$ cat config.mk
export PLATFORM = ihp-sg13g2
export DESIGN_NAME = flip_writer_flat
export DESIGN_NICKNAME = d
export VERILOG_FILES = /design/src/rtl/bitnet_pkg.sv /design/src/rtl/flip_writer_if.sv /design/src/rtl/lowest_set_idx.sv /design/src/rtl/flip_writer.sv /design/src/flat_wrapper.sv
export SDC_FILE = /design/constraint.sdc
export NUM_CORES = 1
export LEC_CHECK = 0
export BUFFER_PORTS_ARGS = -buffer_cell sg13g2_buf_4
export CAP_MARGIN = 20
export CORE_ASPECT_RATIO = 0.9
export CORE_UTILIZATION = 50
export CTS_CLUSTER_SIZE = 4
export DETAILED_ROUTE_END_ITERATION = 10
export MAX_ROUTING_LAYER = Metal4
export PLACE_DENSITY = 0.75
export SLEW_MARGIN = 25
export SYNTH_ARGS = -nofsm -noshare
export SYNTH_HDL_FRONTEND = slang
export SYNTH_SLANG_ARGS = --single-unit
$ cat constraint.sdc
create_clock -name clk_in -period 2.53 [get_ports clk_in]
set_input_delay 0.253 -clock clk_in [delete_from_list [all_inputs] [get_ports clk_in]]
set_output_delay 0.253 -clock clk_in [all_outputs]
set_load 0.01 [all_outputs]
$ cat src/rtl/bitnet_pkg.sv
// Shared types and width helpers for the BitNet weight-flip datapath.
package bitnet_pkg;

  typedef enum logic [1:0] {IDLE, READ, WAIT, WRITE} flip_state_t;

  localparam int RD_LAT_DEFAULT = 2;

  // A single lane still needs one index bit so that ports never collapse to zero width.
  function automatic int lane_width(input int n_lanes);
    return (n_lanes > 1) ? $clog2(n_lanes) : 1;
  endfunction

  function automatic int addr_width(input int row_w, input int n_lanes);
    return row_w + lane_width(n_lanes);
  endfunction

endpackage

$ cat src/rtl/flip_writer_if.sv
// Trigger, BRAM and status signals between the accumulator row, flip_writer and weight memory.
interface flip_writer_if #(
  parameter int N_LANES = 16,
  parameter int ROW_W   = 8,
  parameter int CNT_W   = 32
);
  import bitnet_pkg::*;

  localparam int ADDR_W = addr_width(ROW_W, N_LANES);

  logic               trig_valid_in;
  logic [N_LANES-1:0] trig_in;
  logic [ROW_W-1:0]   row_in;
  logic               trig_ready_out;
  logic               rd_en_out;
  logic [ADDR_W-1:0]  rd_addr_out;
  logic               rd_data_in;
  logic               wr_en_out;
  logic [ADDR_W-1:0]  wr_addr_out;
  logic               wr_data_out;
  logic               done_out;
  logic [CNT_W-1:0]   flip_count_out;

  modport master (
    output trig_valid_in, trig_in, row_in, rd_data_in,
    input  trig_ready_out, rd_en_out, rd_addr_out, wr_en_out, wr_addr_out,
    input  wr_data_out, done_out, flip_count_out
  );

  modport slave (
    input  trig_valid_in, trig_in, row_in, rd_data_in,
    output trig_ready_out, rd_en_out, rd_addr_out, wr_en_out, wr_addr_out,
    output wr_data_out, done_out, flip_count_out
  );

endinterface

$ cat src/rtl/lowest_set_idx.sv
// Fixed-priority encoder: index of the lowest set bit, plus a flag that any bit is set.
module lowest_set_idx #(
  parameter int W     = 16,
  parameter int IDX_W = (W > 1) ? $clog2(W) : 1
) (
  input  logic [W-1:0]     vec,
  output logic [IDX_W-1:0] idx,
  output logic             any
);

  // Scanning downward lets the lowest set bit overwrite any higher one.
  always_comb begin
    idx = '0;
    any = 1'b0;
    for (int i = W - 1; i >= 0; i--) begin
      if (vec[i]) begin
        idx = IDX_W'(i);
        any = 1'b1;
      end
    end
  end

endmodule

$ cat src/rtl/flip_writer.sv
// Drains a captured trigger vector into read-modify-write sign flips of 1-bit weights,
// one lane at a time in ascending lane order.
module flip_writer
  import bitnet_pkg::*;
#(
  parameter int N_LANES = 16,
  parameter int ROW_W   = 8,
  parameter int RD_LAT  = RD_LAT_DEFAULT,
  parameter int CNT_W   = 32
) (
  input  logic         clk_in,
  input  logic         rst_n_in,
  flip_writer_if.slave bus
);

  localparam int LANE_W = lane_width(N_LANES);
  localparam int ADDR_W = ROW_W + LANE_W;
  localparam int WAIT_W = $clog2(RD_LAT + 1);

  flip_state_t        state, state_nx;
  logic [N_LANES-1:0] pending;
  logic [N_LANES-1:0] lane_mask;
  logic [N_LANES-1:0] remaining;
  logic [ROW_W-1:0]   row;
  logic [LANE_W-1:0]  lane_sel;
  logic [LANE_W-1:0]  lane;
  logic               any_set;
  logic [WAIT_W-1:0]  wait_cnt;
  logic [ADDR_W-1:0]  rd_addr_q;
  logic [ADDR_W-1:0]  wr_addr_q;
  logic               wr_data_q;
  logic               ready_q;
  logic [CNT_W-1:0]   flip_count;
  logic               capture;

  lowest_set_idx #(.W(N_LANES), .IDX_W(LANE_W)) u_lowest (
    .vec (pending),
    .idx (lane_sel),
    .any (any_set)
  );

  assign capture   = bus.trig_valid_in && ready_q;
  assign lane_mask = {{(N_LANES-1){1'b0}}, 1'b1} << lane;
  assign remaining = pending & ~lane_mask;

  always_comb begin
    state_nx = state;
    case (state)
      IDLE:    if (capture && (bus.trig_in != '0)) state_nx = READ;
      READ:    state_nx = any_set ? WAIT : IDLE;
      WAIT:    if (wait_cnt == WAIT_W'(1)) state_nx = WRITE;
      WRITE:   state_nx = (remaining != '0) ? READ : IDLE;
      default: state_nx = IDLE;
    endcase
  end

  always_ff @(posedge clk_in or negedge rst_n_in) begin
    if (!rst_n_in) begin
      state      <= IDLE;
      ready_q    <= 1'b0;
      pending    <= '0;
      row        <= '0;
      lane       <= '0;
      wait_cnt   <= '0;
      rd_addr_q  <= '0;
      wr_addr_q  <= '0;
      wr_data_q  <= 1'b0;
      flip_count <= '0;
    end else begin
      state   <= state_nx;
      ready_q <= (state_nx == IDLE);
      case (state)
        IDLE: begin
          if (capture) begin
            pending <= bus.trig_in;
            row     <= bus.row_in;
          end
        end
        READ: begin
          lane      <= lane_sel;
          rd_addr_q <= {row, lane_sel};
          wait_cnt  <= WAIT_W'(RD_LAT);
        end
        WAIT: begin
          wait_cnt <= wait_cnt - WAIT_W'(1);
          // Last wait cycle is exactly when the BRAM presents the read word.
          if (wait_cnt == WAIT_W'(1)) begin
            wr_addr_q <= {row, lane};
            wr_data_q <= ~bus.rd_data_in;
          end
        end
        WRITE: begin
          pending <= remaining;
          if (flip_count != {CNT_W{1'b1}}) flip_count <= flip_count + CNT_W'(1);
        end
        default: ;
      endcase
    end
  end

  // Read address is live during READ so the lane choice costs no extra cycle.
  assign bus.trig_ready_out = ready_q;
  assign bus.rd_en_out      = (state == READ);
  assign bus.rd_addr_out    = (state == READ) ? {row, lane_sel} : rd_addr_q;
  assign bus.wr_en_out      = (state == WRITE);
  assign bus.wr_addr_out    = wr_addr_q;
  assign bus.wr_data_out    = wr_data_q;
  assign bus.done_out       = (state == WRITE) && (remaining == '0);
  assign bus.flip_count_out = flip_count;

endmodule

$ cat src/flat_wrapper.sv
// flat-port wrapper written by rule: the top's interface ports become plain ports
module flip_writer_flat import bitnet_pkg::*;
#(
  parameter int N_LANES = 16,
  parameter int ROW_W   = 8,
  parameter int RD_LAT  = RD_LAT_DEFAULT,
  parameter int CNT_W   = 32
)
  (clk_in, rst_n_in, bus_trig_valid_in, bus_trig_in, bus_row_in, bus_rd_data_in, bus_trig_ready_out, bus_rd_en_out, bus_rd_addr_out, bus_wr_en_out, bus_wr_addr_out, bus_wr_data_out, bus_done_out, bus_flip_count_out);
  flip_writer_if #(.N_LANES(N_LANES), .ROW_W(ROW_W), .CNT_W(CNT_W)) bus_i ();
  input  logic clk_in;
  input  logic rst_n_in;
  input wire logic [$bits(bus_i.trig_valid_in)-1:0] bus_trig_valid_in;
  input wire logic [$bits(bus_i.trig_in)-1:0] bus_trig_in;
  input wire logic [$bits(bus_i.row_in)-1:0] bus_row_in;
  input wire logic [$bits(bus_i.rd_data_in)-1:0] bus_rd_data_in;
  output wire logic [$bits(bus_i.trig_ready_out)-1:0] bus_trig_ready_out;
  output wire logic [$bits(bus_i.rd_en_out)-1:0] bus_rd_en_out;
  output wire logic [$bits(bus_i.rd_addr_out)-1:0] bus_rd_addr_out;
  output wire logic [$bits(bus_i.wr_en_out)-1:0] bus_wr_en_out;
  output wire logic [$bits(bus_i.wr_addr_out)-1:0] bus_wr_addr_out;
  output wire logic [$bits(bus_i.wr_data_out)-1:0] bus_wr_data_out;
  output wire logic [$bits(bus_i.done_out)-1:0] bus_done_out;
  output wire logic [$bits(bus_i.flip_count_out)-1:0] bus_flip_count_out;
  assign bus_i.trig_valid_in = bus_trig_valid_in;
  assign bus_i.trig_in = bus_trig_in;
  assign bus_i.row_in = bus_row_in;
  assign bus_i.rd_data_in = bus_rd_data_in;
  assign bus_trig_ready_out = bus_i.trig_ready_out;
  assign bus_rd_en_out = bus_i.rd_en_out;
  assign bus_rd_addr_out = bus_i.rd_addr_out;
  assign bus_wr_en_out = bus_i.wr_en_out;
  assign bus_wr_addr_out = bus_i.wr_addr_out;
  assign bus_wr_data_out = bus_i.wr_data_out;
  assign bus_done_out = bus_i.done_out;
  assign bus_flip_count_out = bus_i.flip_count_out;
  flip_writer #(.N_LANES(N_LANES), .ROW_W(ROW_W), .RD_LAT(RD_LAT), .CNT_W(CNT_W)) u_core (.clk_in(clk_in), .rst_n_in(rst_n_in), .bus(bus_i));
endmodule
==> results of run 1 <==
-- routing by layer --
metal   wire length (um)  share of wire  GRT usage  vias to the layer above
Metal5                 0              0          -                        -
Metal4               359          0.024          0                        0
Metal3              6820           0.46      0.128                       54
Metal2              7480           0.51      0.201                     1590
Metal1                 -              -          -                     1834
-- cells in the final DEF, fill, tap and decap left out --
cell | synthesis | routed
a21oi_1 | 27 | 27
nor2b_1 | 7 | 7
dfrbpq_1 | 90 | 90
buf_4 | 1 | 89
nand3_1 | 12 | 12
a221oi_1 | 1 | 1
a21o_1 | 7 | 7
a22oi_1 | 5 | 5
or4_1 | 1 | 1
a21oi_2 | 1 | 1
inv_1 | 40 | 46
nor4_2 | 3 | 3
and4_2 | 1 | 1
mux2_2 | 1 | 1
and4_1 | 9 | 9
nor2_1 | 17 | 17
nor3_1 | 10 | 10
xor2_1 | 10 | 10
or2_1 | 7 | 7
buf_1 | 16 | 34
o21ai_1 | 53 | 53
buf_8 | 1 | 16
nand2_2 | 1 | 1
nand2b_1 | 10 | 10
and2_1 | 10 | 10
nand2_1 | 26 | 26
and3_1 | 2 | 2
nor4_1 | 9 | 9
mux2_1 | 31 | 31
xnor2_1 | 14 | 14
nand4_1 | 11 | 11
-- kinds of logic (layout without fill, tap and decap cells) --
logic type      count (synthesis)  in the layout  share of synthesized area
simple gates                  136            136                      0.164
compound gates                 94             94                      0.113
flops                          90             90                      0.556
buf+inv                        60            185                     0.0492
mux                            32             32                     0.0735
xor+xnor                       24             24                     0.0439
-- state kept, by name (all words and copies together) (netlist names) --
name,cells
u_core.wait_cnt,2
u_core.state,2
u_core.rd_addr_q,12
u_core.bus.trig_ready_out,1
u_core.pending,16
u_core.bus.wr_addr_out,12
u_core.bus.wr_data_out,1
u_core.lane,4
u_core.row,8
u_core.bus.flip_count_out,32
-- worst max-delay path, stage by stage, from the launching register on --
cell and delay, ns:
dfrbpq_1 0.23, buf_1 0.16, nor2b_1 0.21, a22oi_1 0.12
o21ai_1 0.10, and4_1 0.20, and3_1 0.14, buf_4 0.09
-- power by group --
group	internal (W)	switching (W)	total, W
Sequential	0.00255	0.000224	0.00277
Clock	0.000484	0.000347	0.000831
Combinational	0.000684	0.000639	0.00132
Total	0.00371	0.00121	0.00492
-- layout make-up --
class	instances	area, um2	area share
Clock inverter	6	32.7	0.00337
Timing Repair Buffer	122	1520	0.157
Clock buffer	17	392	0.0404
Inverter	40	218	0.0224
Sequential cell	90	4410	0.454
Multi-Input combinational cell	286	3130	0.322
-- stage by stage --
step | util | area, um2 | std cells | setup WS (ns) | hold slack, ns
after CTS | 0.625 | 9710 | 561 | 0.696 | 0.0687
after floorplan | - | 7930 | 436 | 1.12 | 0.278
after global routing | 0.625 | 9710 | 561 | 0.558 | 0.0552
after global placement | 0.598 | 9280 | 538 | 1.03 | 0.276
final | 0.625 | 9710 | 561 | 0.694 | 0.0829
after detailed placement | 0.598 | 9280 | 538 | 0.925 | 0.283
-- how the worst max path moves through the flow --
| stage | startpoint | to | cells past startpoint | slack [ns] |
|---|---|---|---|---|
| global route | u_core.state[1] | bus_rd_addr_out[3] | 7 | 0.56 |
| detailed placement | u_core.bus.flip_count_out[0] | u_core.bus.flip_count_out[19] | 6 | 0.93 |
| finish | u_core.lane[3] | bus_done_out | 7 | 0.69 |
| floorplan | u_core.bus.flip_count_out[3] | u_core.bus.flip_count_out[30] | 7 | 1.12 |
| CTS | u_core.lane[3] | bus_done_out | 7 | 0.70 |
| global placement | u_core.bus.flip_count_out[3] | u_core.bus.flip_count_out[19] | 6 | 1.03 |
==> impl_metrics.ini, run 1 <==
[worst_setup_path]
required_ns = 2.28
cp_max_fo = 7
cp.arrival_ns = 1.58
regToRegStartpoint = u_core.bus.flip_count_out[0]
rr_endpoint = u_core.bus.flip_count_out[19]
rrSetupSlack_ns = 0.92
r2r_cells = 6
timing_worst_setup_path_type = reg2out
end_kind = output pin
critPathLaunchType = flop

[floorplan]
die_h_um = 154
coreArea_um2 = 15500
tap_cells = 0
io_pins = 89
fp.dieW_um = 168
dieArea_um2 = 25900
row_count = 31
initial_core_util = 0.511

[detailed_routing]
drc = 0
wire_per_inst_um = 26.1
num_vias = 3478
viasPerCell = 6.20
postRouteAntennaNets = 0
first_iter_violations = 204
drtPass1Iterations = 4
totalWireLength_mm = 14.7

[yosys]
yosysMostFrequentCell = dfrbpq_1
syn_nets = 464
syn_avg_cell_area_um2 = 18.2
syn_inst = 436
ys_top_cells_by_count = dfrbpq_1 (90), o21ai_1 (53), inv_1 (40)
ys_ff_latch = 90
synthTopCellsByArea = dfrbpq_1 (56%), mux2_1 (7.1%), o21ai_1 (6.1%), a21oi_1 (3.1%), inv_1 (2.7%)
yosys.area.top_type_share = 0.556
ys_types = 32
synth.cell_area_um2 = 7930
yosys_warnings = 1
synth-main-ff-cell = dfrbpq_1
ys_seq_area_frac = 0.556
yosysTopAreaCell = dfrbpq_1

[clocking]
ctsResizeCount = 0
cts_made_buffers = 17
cts-htree-levels = 4
cts.clk_slew.worst_paths_ns = 0.04
cts_setup_buffers = 0
tritoncts = built
cts-root-buf = buf_4
clk_latency_ns = 0.33
ctsHoldBuffers = 0
cts.sinks = 90
clock_path_buffers = 2

[sta]
drv_fanout = 1
slew_viol_final = 0
tns_ns = 0
relSlewSlack = 0.844
min_period_ns = 1.84
hold_viol = 0
finalSetupViolCount = 0
worstMarginPinSlew_ns = 0.391
clock-skew-final_ns = 0.00380
grt_setup_unrepaired = no
period_share = 0.726
max_freq_mhz = 545

[grt]
grt_pass1_vias = 3711
antenna_found_initial = 0
grt_overflow_total = 0
globalRouteTotalUtil = 0.112
grt_pass1_wl_mm = 23.8
grt_max_degree = 17

[min_path]
min_from = bus_rd_data_in
holdPathStages = 2
min_to = u_core.bus.wr_data_out
min_path_type = in2reg

[run]
cap_viol_max_count = 0

[power_and_ir_drop]
power_leakage_nw = 433
total_power_w = 0.00492
peakVddDrop_mv = 10.7
p_per_area_nw_per_um2 = 507

[run_status]
status = finished with violations
violations = fanout limit

[placed_design]
gp_congestion = 0.620
portBuffers = 88
dp_hpwl_mm = 11.8

[finish]
n_antenna_cell = 0
drive_above_1_share = 0.200
syn2layout_area_growth_pct = 22.4
nets = 585
nFillCells = 770
No activity file was read; power rests on OpenSTA's default activity.
==> run 2: changes to the inputs <==
--- a/config.mk
+++ b/config.mk
@@ -5,6 +5,7 @@
 export SDC_FILE = /design/constraint.sdc
 export NUM_CORES = 1
 export LEC_CHECK = 0
+export ABC_AREA = 1
 export BUFFER_PORTS_ARGS = -buffer_cell sg13g2_buf_4
 export CAP_MARGIN = 20
 export CORE_ASPECT_RATIO = 0.9
@@ -12,7 +13,7 @@
 export CTS_CLUSTER_SIZE = 4
 export DETAILED_ROUTE_END_ITERATION = 10
 export MAX_ROUTING_LAYER = Metal4
-export PLACE_DENSITY = 0.75
+export PLACE_DENSITY = 0.77
 export SLEW_MARGIN = 25
 export SYNTH_ARGS = -nofsm -noshare
 export SYNTH_HDL_FRONTEND = slang
==> constraint.sdc (replaced) <==
create_clock -name clk_in -period 1.5 [get_ports clk_in]
set_input_delay 0.15 -clock clk_in [delete_from_list [all_inputs] [get_ports clk_in]]
set_output_delay 0.15 -clock clk_in [all_outputs]
set_load 0.01 [all_outputs]
==> run 2 against run 1 <==
Net effect: utilization grew 13 points; combinational power increased to 2.5 times the previous value; critical path type unchanged; sequential power is 67% higher; via count increased by 35%; register-to-register slack got worse by 1.1 ns; first-iteration DRC count grew 72%; critical endpoint unchanged; clock skew up 0.0025 ns; critical path depth grew 3; the flow finishes with violations (fanout limit, setup timing).
==> impl_metrics.ini, run 2 <==
[floorplan]
tap_cells = 0
dieArea_um2 = 26600
io_pins = 89
die_h_um = 156
coreArea_um2 = 15700
initial_core_util = 0.520
row_count = 31
fp.dieW_um = 170

[power_and_ir_drop]
peakVddDrop_mv = 23.4
power_leakage_nw = 348
p_per_area_nw_per_um2 = 800
total_power_w = 0.00948

[sta]
slew_viol_final = 0
min_period_ns = 1.87
drv_fanout = 1
period_share = 1.25
worstMarginPinSlew_ns = 0.399
relSlewSlack = 0.841
fin_ws_ns = -0.368
max_freq_mhz = 535
finalSetupViolCount = 38
hold_viol = 0
grt_setup_unrepaired = yes
clock-skew-final_ns = 0.00626

[detailed_routing]
viasPerCell = 5.77
wire_per_inst_um = 24.4
totalWireLength_mm = 19.8
first_iter_violations = 351
drtPass1Iterations = 4
num_vias = 4693
drc = 0
postRouteAntennaNets = 0

[yosys]
ys_types = 26
synth-simple-area-share = 0.196
yosys-mux-area-fraction = 0
syn_avg_cell_area_um2 = 15.4
syn_nets = 561
synth_xor_area_frac = 0.0390
synth.cell_area_um2 = 8190
synth_comb_area_leader = simple AND/OR/NAND/NOR gates
ys_top_cells_by_count = dfrbpq_1 (90), o21ai_1 (86), nand2_1 (83)
ys_seq_area_frac = 0.538
syn_inst = 533
synth_compound_area_frac = 0.148
yosys.area.top_type_share = 0.538
yosys_warnings = 1
yosysMostFrequentCell = dfrbpq_1
ys_ff_latch = 90
synth-main-ff-cell = dfrbpq_1
synthTopCellsByArea = dfrbpq_1 (54%), o21ai_1 (9.5%), nand2_1 (7.4%), inv_1 (5.1%), xnor2_1 (3.7%)
yosysTopAreaCell = dfrbpq_1

[finish]
final_common_cell = buf_1
syn2layout_area_growth_pct = 44.7
largest_reg_flops = 32
fin_area_um2 = 11800
nets = 828
nFillCells = 642
drive_above_1_share = 0.284
layout_common_cells = buf_1 (146), buf_4 (93), o21ai_1 (86), dfrbpq_1 (79), inv_1 (71)
n_antenna_cell = 0

[clocking]
cts.sinks = 90
cts_made_buffers = 17
clk_latency_ns = 0.33
cts-root-buf = buf_4
clock_path_buffers = 2
cts-htree-levels = 4
tritoncts = built
cts.clk_slew.worst_paths_ns = 0.04

[placed_design]
placed_area_um2 = 10200
portBuffers = 88
gp_congestion = 0.667
place_ws_ns = -0.129
dp_hpwl_mm = 13.9

[worst_setup_path]
critPathLaunchType = flop
required_ns = 1.35
rrSetupSlack_ns = -0.21
crit_top_cell = buf_1
cp_slowest_cell = dfrbpq_2
r2r_cells = 18
max_stage_delay_ns = 0.21
cp.depth = 10
timing_worst_setup_path_type = reg2out
path_cells = buf_8, nand3_1, buf_1, o21ai_1, buf_1, nand4_1, nor4_1, buf_2, and2_1, buf_4
critPathTopFamily = simple AND/OR/NAND/NOR gates
rr_endpoint = u_core.pending[4]
crit_end = bus_done_out
crit_buf_inv = 5
regToRegStartpoint = u_core.lane[0]
cp_max_fo = 5
cp-startpoint = u_core.lane[0]
cp.arrival_ns = 1.72
end_kind = output pin

[grt]
antenna_found_initial = 0
grt_pass1_vias = 4699
grt_pass1_wl_mm = 30.7
globalRouteTotalUtil = 0.140
grt_max_degree = 17
grt_overflow_total = 0

[run_status]
status = finished with violations
violations = fanout limit, setup timing

[run]
cap_viol_max_count = 0

[min_path]
min_path_type = in2async
==> run 2: cell types whose count changed after synthesis, moves of 5 or more <==
cell	delta
a22oi_1	+11
and2_1	-7
and4_1	-9
inv_1	+37
mux2_1	-31
nand2_1	+57
nand2b_1	-8
nand3_1	+5
nor2b_1	+15
o21ai_1	+33
or2_1	-7
xnor2_1	+7
xor2_1	-9
==> run 2: logic make-up (layout without fill, tap and decap cells) <==
family                    Yosys count  in the layout
and+or+nand+nor                   190            190
AOI/OAI and AO/OA                 129            129
buffers and inverters             102            382
DFF                                90             90
xor gates and xnor gates           22             22
==> run 2: worst min-delay path by stage <==
stage / cells after the start / slack [ns] / start / end
6_report: 1 / 0.03 / rst_n_in / u_core.pending[14]
4_1_cts: 1 / 0.02 / rst_n_in / u_core.pending[14]
5_1_grt: 1 / 0.006 / rst_n_in / u_core.pending[14]
2_1_floorplan: 1 / 0.23 / bus_rd_data_in / u_core.bus.wr_data_out
3_3_place_gp: 2 / 0.28 / u_core.bus.wr_addr_out[9] / u_core.bus.wr_addr_out[9]
3_5_place_dp: 2 / 0.28 / u_core.bus.wr_addr_out[7] / u_core.bus.wr_addr_out[7]
==> run 2: metal layers <==
metal | track usage | routed length, um | part of all wire | up-vias
Metal1 | - | - | - | 2368
Metal2 | 0.255 | 10000 | 0.51 | 2124
Metal3 | 0.155 | 8570 | 0.43 | 201
Metal4 | 0.00607 | 1220 | 0.061 | 0
Metal5 | - | 0 | 0 | -
==> run 2: layout make-up <==
type,count,area (um2),area share
Sequential cell,90,4430,0.374
Clock buffer,26,457,0.0386
Inverter,78,463,0.0391
Timing Repair Buffer,272,3080,0.260
Clock inverter,6,32.7,0.00276
Multi-Input combinational cell,341,3380,0.285
==> run 2: timing repair <==
action | in CTS | in global routing
hold buffers | 8 | 0
endpoints found under the hold margin | 8 | 0
pin swaps | 27 | 26
gates cloned | 0 | 0
gates resized for setup | 50 | 50
setup buffers | 66 | 28
setup endpoints to repair | 35 | 50
==> run 2: where the power goes <==
| group | internal, W | switching, W |
|---|---|---|
| clock | 0.000883 | 0.000640 |
| sequential | 0.00432 | 0.000300 |
| combinational | 0.00159 | 0.00175 |
| total | 0.00679 | 0.00269 |
==> run 2: worst register-to-register path: cells and delay by family, from the launching register on <==
kind / cells / stage delay, ns
flip-flops: 1 / 0.20
buffers and inverters: 15 / 1.03
AO/OA/AOI/OAI: 2 / 0.21
AND/OR/NAND/NOR: 1 / 0.13
==> run 2: per-stage QoR <==
| stage | util | setup TNS (ns) | hold slack, ns | cells |
|---|---|---|---|---|
| global placement | 0.645 | -0.831 | 0.281 | 698 |
| finish | 0.752 | -4.29 | 0.0261 | 813 |
| global route | 0.752 | -9.39 | 0.00642 | 813 |
| floorplan | - | -3.84 | 0.232 | 533 |
| CTS | 0.730 | -3.00 | 0.0197 | 801 |
| detailed placement | 0.645 | -2.67 | 0.284 | 698 |
